<file path="config.mk">
export PLATFORM = asap7
export DESIGN_NAME = snes_pad_responder
export DESIGN_NICKNAME = d
export VERILOG_FILES = /design/src/rtl/gba_pad_pkg.sv /design/src/rtl/pad_sync_edge.sv /design/src/rtl/snes_pad_responder.sv
export SDC_FILE = /design/constraint.sdc
export NUM_CORES = 1
export LEC_CHECK = 0
export CORE_MARGIN = 1
export CORE_UTILIZATION = 44
export CORNER = TC
export DETAILED_ROUTE_END_ITERATION = 6
export DONT_BUFFER_PORTS = 1
export PLACE_DENSITY_LB_ADDON = 0.08
export SLEW_MARGIN = 30
export SYNTH_ARGS = -nofsm -noshare
export SYNTH_HDL_FRONTEND = slang
export SYNTH_SLANG_ARGS = --single-unit
</file>
<file path="constraint.sdc">
# times in ps, capacitances in fF
create_clock -name clock -period 410 [get_ports clock]
set_clock_uncertainty 20 [all_clocks]
set_input_delay 82 -clock clock [delete_from_list [all_inputs] [get_ports clock]]
set_output_delay 82 -clock clock [all_outputs]
set_load 1 [all_outputs]
</file>
<file path="src/rtl/gba_pad_pkg.sv">
// Shared definitions for the pad emulation blocks: FSM states, button slot
// positions within the 16-bit serial frame and the default pad ID nibble.
package gba_pad_pkg;

    typedef enum logic [1:0] {
        PAD_IDLE,
        PAD_LATCH,
        PAD_SHIFT,
        PAD_DONE
    } pad_state_t;

    // Slot positions within the serial frame (slot i carries buttons[i])
    localparam int PAD_B      = 0;
    localparam int PAD_Y      = 1;
    localparam int PAD_SELECT = 2;
    localparam int PAD_START  = 3;
    localparam int PAD_UP     = 4;
    localparam int PAD_DOWN   = 5;
    localparam int PAD_LEFT   = 6;
    localparam int PAD_RIGHT  = 7;
    localparam int PAD_A      = 8;
    localparam int PAD_X      = 9;
    localparam int PAD_L      = 10;
    localparam int PAD_R      = 11;

    // A genuine pad reports an all-zero ID in slots 12..15
    localparam logic [3:0] PAD_ID_DEFAULT = 4'b0000;

endpackage

</file>
<file path="src/rtl/pad_sync_edge.sv">
// Brings one asynchronous host pin into the clock domain and flags its edges.
// The last synchroniser stage is compared against a history flop, so an edge
// on the pin is visible as a one-cycle rise/fall strobe SYNC_STAGES cycles
// after it happens and acted on by the next register stage.
module pad_sync_edge #(
    parameter int   SYNC_STAGES = 2,
    parameter logic RESET_VALUE = 1'b0
) (
    input  logic clock,
    input  logic reset,
    input  logic pin,
    output logic rise,
    output logic fall
);

    logic [SYNC_STAGES-1:0] stages;
    logic                   history;
    logic                   level;

    assign level = stages[SYNC_STAGES-1];

    // Shift the pin through the synchroniser chain and remember the previous level
    always_ff @(posedge clock or posedge reset) begin
        if (reset) begin
            stages  <= {SYNC_STAGES{RESET_VALUE}};
            history <= RESET_VALUE;
        end else begin
            stages  <= {stages[SYNC_STAGES-2:0], pin};
            history <= level;
        end
    end

    assign rise = level & ~history;
    assign fall = ~level & history;

endmodule

</file>
<file path="src/rtl/snes_pad_responder.sv">
// Device side of the SNES pad protocol. A latch pulse from the host snapshots
// the button word (inverted, since the line is active-low) into a shift
// register; each host clock rise then moves the next slot onto serial_data.
// After the last slot the line rests at 0, as a real pad does. A stalled host
// is detected by a timeout while shifting, and short latch pulses are treated
// as glitches and dropped.
module snes_pad_responder
    import gba_pad_pkg::*;
#(
    parameter int SYNC_STAGES      = 2,
    parameter int MIN_LATCH_CYCLES = 4,
    parameter int NUM_BITS         = 16,
    parameter int TIMEOUT_CYCLES   = 4096
) (
    input  logic        clock,
    input  logic        reset,
    input  logic        data_latch,
    input  logic        data_clock,
    input  logic [15:0] buttons,
    output logic        serial_data,
    output logic        busy,
    output logic        frame_done,
    output logic        timeout,
    output logic [4:0]  bit_idx
);

    localparam int LCNT_W = $clog2(MIN_LATCH_CYCLES + 1);
    localparam int TCNT_W = $clog2(TIMEOUT_CYCLES + 1);

    localparam logic [LCNT_W-1:0] LATCH_MIN    = LCNT_W'(MIN_LATCH_CYCLES);
    localparam logic [TCNT_W-1:0] TIMEOUT_LAST = TCNT_W'(TIMEOUT_CYCLES - 1);
    localparam logic [4:0]        LAST_SLOT    = 5'(NUM_BITS - 1);

    pad_state_t         state;
    logic [15:0]        shreg;
    logic [LCNT_W-1:0]  latch_cnt;
    logic [TCNT_W-1:0]  tout_cnt;

    logic latch_rise;
    logic latch_fall;
    logic clock_rise;
    logic clock_fall;

    pad_sync_edge #(
        .SYNC_STAGES (SYNC_STAGES),
        .RESET_VALUE (1'b0)
    ) u_latch_sync (
        .clock (clock),
        .reset (reset),
        .pin   (data_latch),
        .rise  (latch_rise),
        .fall  (latch_fall)
    );

    // The host clock idles high, so its synchroniser resets high to avoid a
    // phantom rise straight out of reset
    pad_sync_edge #(
        .SYNC_STAGES (SYNC_STAGES),
        .RESET_VALUE (1'b1)
    ) u_clock_sync (
        .clock (clock),
        .reset (reset),
        .pin   (data_clock),
        .rise  (clock_rise),
        .fall  (clock_fall)
    );

    // Protocol FSM with the shift register, latch-width and stall counters
    always_ff @(posedge clock or posedge reset) begin
        if (reset) begin
            state      <= PAD_IDLE;
            shreg      <= 16'hFFFF;
            bit_idx    <= 5'd0;
            latch_cnt  <= '0;
            tout_cnt   <= '0;
            frame_done <= 1'b0;
            timeout    <= 1'b0;
        end else begin
            frame_done <= 1'b0;
            timeout    <= 1'b0;
            if (latch_rise) begin
                state     <= PAD_LATCH;
                shreg     <= ~buttons;
                latch_cnt <= LCNT_W'(1);
                bit_idx   <= 5'd0;
                tout_cnt  <= '0;
            end else begin
                case (state)
                    PAD_IDLE: begin
                        bit_idx <= 5'd0;
                    end
                    PAD_LATCH: begin
                        if (latch_fall) begin
                            latch_cnt <= '0;
                            tout_cnt  <= '0;
                            if (latch_cnt >= LATCH_MIN) begin
                                state <= PAD_SHIFT;
                            end else begin
                                state <= PAD_IDLE;
                                shreg <= 16'hFFFF;
                            end
                        end else begin
                            shreg <= ~buttons;
                            if (latch_cnt < LATCH_MIN) begin
                                latch_cnt <= latch_cnt + 1'b1;
                            end
                        end
                    end
                    PAD_SHIFT: begin
                        if (clock_rise) begin
                            shreg    <= {1'b0, shreg[15:1]};
                            bit_idx  <= bit_idx + 5'd1;
                            tout_cnt <= '0;
                            if (bit_idx == LAST_SLOT) begin
                                state      <= PAD_DONE;
                                frame_done <= 1'b1;
                            end
                        end else if (tout_cnt == TIMEOUT_LAST) begin
                            state    <= PAD_IDLE;
                            shreg    <= 16'hFFFF;
                            bit_idx  <= 5'd0;
                            tout_cnt <= '0;
                            timeout  <= 1'b1;
                        end else begin
                            tout_cnt <= tout_cnt + 1'b1;
                        end
                    end
                    PAD_DONE: begin
                        shreg <= 16'h0000;
                    end
                    default: begin
                        state <= PAD_IDLE;
                    end
                endcase
            end
        end
    end

    assign serial_data = shreg[0];
    assign busy        = (state == PAD_LATCH) || (state == PAD_SHIFT);

    // Falling host-clock edges carry no meaning on the device side
    logic unused_clock_fall;
    assign unused_clock_fall = clock_fall;

endmodule

</file>
# Yosys cells after proc, flatten, opt, wreduce, memory -nomap -nowiden
# Cells that the tools add are included.
# op_classes
bitwise,7
n_mux,34
reduce_logical,12
n_eq_ne,9
order_cmp,2
n_addsub,3
# ops
op,n
16-bit two-way mux,5
13-bit two-way mux,4
16-bit one-hot mux with 3 select lines,1
13-bit one-hot mux with 2 select lines,1
16-bit NOT,1
5-bit two-way mux,3
"13-bit by 1-bit adder with 13-bit output, second input constant",1
"13-bit by 12-bit equality test with 1-bit output, second input constant",1
2-bit two-way mux,6
3-bit two-way mux,4
"4-bit inequality test, second input constant",3
5-bit one-hot mux with 2 select lines,1
3-bit nonzero test,3
1-bit two-way mux,8
2-bit AND reduction,3
"5-bit by 1-bit adder with 5-bit output, second input constant",1
"5-bit by 4-bit equality test with 1-bit output, second input constant",1
"2-bit equality test, second input constant",2
2-bit one-hot mux with 2 select lines,1
4-bit AND reduction,1
4-bit nonzero test,1
"3-bit by 1-bit adder with 3-bit output, second input constant",1
1-bit AND,3
"3-bit greater-or-equal comparator, second input constant",1
other kinds (8),10
# totals
elab_cells,78
output_inout_bits,9
ff_bits,47
in_bits,20

# Longest topological paths before layout
# depth
word_depth,5
ltp_mapped,8
depth_no_buf,5

# Cells and area by module
# A second synthesis with hierarchy kept.
# hier_totals
cells_unflattened,270
hier_area_um2,38.929
# modules_own_cells
mod,n_inst,seq_area_each_um2,area_each_um2,cells_per_inst
snes_pad_responder,1,15.542,35.750,252
pad_sync_edge,2,1.137,1.589,9

# Worst setup path before layout
# Ideal clock, no wire load.
# synth_timing
path_type,register -> register
startpoint,register tout_cnt[0]
endpoint,register shreg[10]
path_stages_with_launch,8
arrival_ps,279.0
setup_slack_ps,86.6
setup_time_ps,24.4
required_time_ps,365.6
n_path_buf,2
period_less_slack_ps,323.4
path_cell_list,DFFASRHQNx1 OR4x2 OR5x1 AND4x2 BUFx6f BUFx6f OA21x2 AOI21x1
# synth_between
elab_chain_cells,3
# synth_lines
item,line,text
start: declaration,snes_pad_responder.sv:37,logic [TCNT_W-1:0] tout_cnt;
start signal: assignment,snes_pad_responder.sv:125,tout_cnt <= tout_cnt + 1'b1;
13-bit by 12-bit equality test with 1-bit output,snes_pad_responder.sv:118,end else if (tout_cnt == TIMEOUT_LAST) begin
4-bit inequality test (no source line),-,
3-bit AND reduction (no source line),-,
end signal: assignment,snes_pad_responder.sv:83,shreg <= ~buttons;
end signal: assignment,snes_pad_responder.sv:103,shreg <= ~buttons;
end signal: assignment,snes_pad_responder.sv:111,"shreg <= {1'b0, shreg[15:1]};"
end: declaration,snes_pad_responder.sv:35,logic [15:0] shreg;
# No other way between the ends.
# A chain may end at the register's enable or synchronous reset.

# Final worst setup path
# layout_timing
startpoint,register tout_cnt[0]
endpoint,register shreg[7]
# Same word-level chain as after synthesis.

==> flow_summary.json <==
{
  "status": "completed",
  "dieArea_um2": 131.8,
  "dr.pass1.iters": 4,
  "clk_latency_ps": 56,
  "grt_setup_unrepaired": "no",
  "coreArea_um2": 86.75,
  "min_period_ps": 367.4,
  "die_y_um": 11.48,
  "htreeDepth": 2,
  "vias": 2834,
  "grt_max_degree": 30,
  "routed_wl_um": 771,
  "cts_buffers": 5,
  "cts_root_buffer": "BUFx2",
  "fin_nets": 338,
  "drive_above_1_share_pct": 24.14,
  "min-delay-start": "buttons[8]",
  "n_fill_cell": 470,
  "fin_tns_setup_ps": 0,
  "hp-class": "input pin to flip-flop",
  "min_to": "shreg[8]",
  "start_util_pct": 45.58,
  "vdd.ir_drop.worst_uv": 3223,
  "endpoint_kind": "flip-flop",
  "clockBufferDepth": 2,
  "rrSetupSlack_ps": 43,
  "grt_pass1_wl_mm": 1.259,
  "hold_viol_final": 0,
  "crit_fanout": 15,
  "r2r-start": "tout_cnt[0]",
  "port_buffers": 0,
  "synth_cell_types": 36,
  "antenna-diode-count": 0,
  "crit_type": "flip-flop to flip-flop",
  "synth_seq_area_share_pct": 45.06,
  "dp_hpwl_um": 520.9,
  "ant_nets": 0,
  "synthCells": 267,
  "ys_top_cells_by_area": "DFFASRHQNx1 (45%), AO21x1 (7.7%), OA21x2 (6.5%)",
  "cp.arrival_ps": 385,
  "fin_util_pct": 50.49,
  "synth_warnings": 1,
  "p_leak_nw": 27.79,
  "clock-sinks": 47,
  "finalCritPeriodShare_pct": 89.62,
  "holdPathStages": 2,
  "syn-cell-area_um2": 39.54,
  "std_cell_rows": 34,
  "slew_viol_final": 0,
  "relSlewSlack_pct": 49.94,
  "dp_cells": 375,
  "gr-usage-all-layers_pct": 7.268,
  "power.total_w": 0.0005218,
  "synthMostInstantiatedCell": "DFFASRHQNx1",
  "ios": 29,
  "grt_pass1_vias": 2530,
  "postCtsResizedCells": 0,
  "ys_ff_latch": 47,
  "yosys.area.top_type_share_pct": 45.06,
  "synth_top_flop_cell": "DFFASRHQNx1",
  "p_per_area_nw_per_um2": 11910,
  "fin_area_um2": 43.80,
  "worstPathRequired_ps": 428,
  "setup_viol": 0,
  "area_delta_synth_final_pct": 10.77,
  "layout.cells.non_filler": 387,
  "async_flop_share_pct": 100.0,
  "clk_pin_slew_ps": 44,
  "synth_area_per_cell_um2": 0.1481,
  "synth.largest_area_cell": "DFFASRHQNx1",
  "startpoint_type": "flip-flop",
  "wl_per_cell_um": 1.992,
  "tightest_slew_ps": 160.2,
  "die_x_um": 11.48,
  "reg2reg_to": "shreg[7]",
  "place.gp.congestion": 0.5499,
  "place_area_um2": 42.78,
  "viasPerCell": 7.323,
  "overflow": 0,
  "maxCapViolCount": 0,
  "drtIter0Drc": 89,
  "yosys-top-cells-count": "DFFASRHQNx1 (47), AO21x1 (35), OA21x2 (25), INVx1 (23), AOI21x1 (18)",
  "fmax_mhz": 2722,
  "rr_worst_depth": 6,
  "drc": 0,
  "cts_tree": "done"
}
## per-stage QoR
| stage | hold WS, ps | worst slack, ps |
|---|---|---|
| floorplan | 26.63 | 86.56 |
| global placement | 27.25 | 51.52 |
| detailed placement | 27.77 | 47.84 |
| CTS | 12.14 | 44.26 |
| global route | 9.503 | 31.55 |
| finish | 13.71 | 42.56 |
## where the power goes
part           leakage [nW]  switching [W]  total (W)  internal [W]
Clock                 0.819      0.0000437  0.0000700     0.0000263
Combinational          19.3       0.000141   0.000265      0.000124
Sequential             7.70      0.0000259   0.000187      0.000161
## cells in the final DEF (no fill, tap or decap)
cell and n:
XNOR2x2 1, BUFx10 1, AND4x1 4, AO21x2 1, AND2x2 7, AO22x1 1, TIEHIx1 47, NAND2x1 7
BUFx3 10, NOR2x1 5, XOR2x2 1, OR2x6 1, OA21x2 25, AO221x1 4, OR4x1 5, AOI211x1 3
AOI21x1 18, INVx4 1, NOR3x1 2, OR4x2 3, BUFx2 10, AND4x2 1, INVx2 1, OR3x1 10
AO31x2 1, OR5x1 1, OAI21x1 8, OA31x2 1, AO21x1 35, NOR2x2 1, OA211x2 6, OR2x2 5
AO32x1 15, AND3x1 8, INVx1 22, DFFASRHQNx1 47
## flip-flops by register name, summed over array words and instances (netlist names), 2 cells and up
signal and count:
tout_cnt 13, latch_cnt 3, bit_idx 5, u_latch_sync.stages 2, state 2, shreg 16
u_clock_sync.stages 2
## routing by layer
layer	wire, um	share of wire [%]	GRT usage (%)	up-vias
M5	21	2.7	1.679	0
M4	73	9.5	1.984	26
M6	0	0	0	0
M3	373	48	14.23	192
M1	-	-	-	1032
M7	0	0	0	-
M2	303	39	17.64	1584
## cell type report
class                   instances  area, um^2  area share, %
flip-flops and latches         47       17.82          40.68
clock buffers                   7      0.6415          1.465
tie cells                      47       2.056          4.694
inverters                      23       1.021          2.330
repair buffers                 14       1.166          2.663
multi-input cells             180       19.03          43.44
well taps                      68       1.983          4.527
clock inverters                 1     0.08748         0.1997
## cell families after synthesis
kind of cell	after synthesis	synth area share [%]
AND/OR/NAND/NOR	60	14.71
XOR/XNOR	2	0.8112
AO/OA/AOI/OAI	118	32.60
buffers and inverters	39	6.711
other	1	0.1106
flip-flops	47	45.06
## repair_timing
item	4_1_cts	5_1_grt
hold buffers	4	0
setup buffers	0	0
endpoints found under the hold margin	2	0
## worst max-delay path by stage
| stage | from | end | slack (ps) | cells after the start |
|---|---|---|---|---|
| after floorplan | tout_cnt[0] | shreg[10] | 87 | 7 |
| after CTS | tout_cnt[0] | shreg[11] | 44 | 6 |
| after detailed placement | tout_cnt[0] | shreg[8] | 48 | 6 |
| after global placement | tout_cnt[0] | shreg[10] | 52 | 6 |
| after global routing | tout_cnt[0] | shreg[12] | 32 | 6 |
| final | tout_cnt[0] | shreg[7] | 43 | 6 |
## worst max-delay path: stages (launching register included)
cell and delay (ps):
DFFASRHQNx1 85, OR4x2 58, OR5x1 54, AND4x2 45, BUFx3 42, OA21x2 31
AOI21x1 12
No activity file was read; power rests on OpenSTA's default activity.
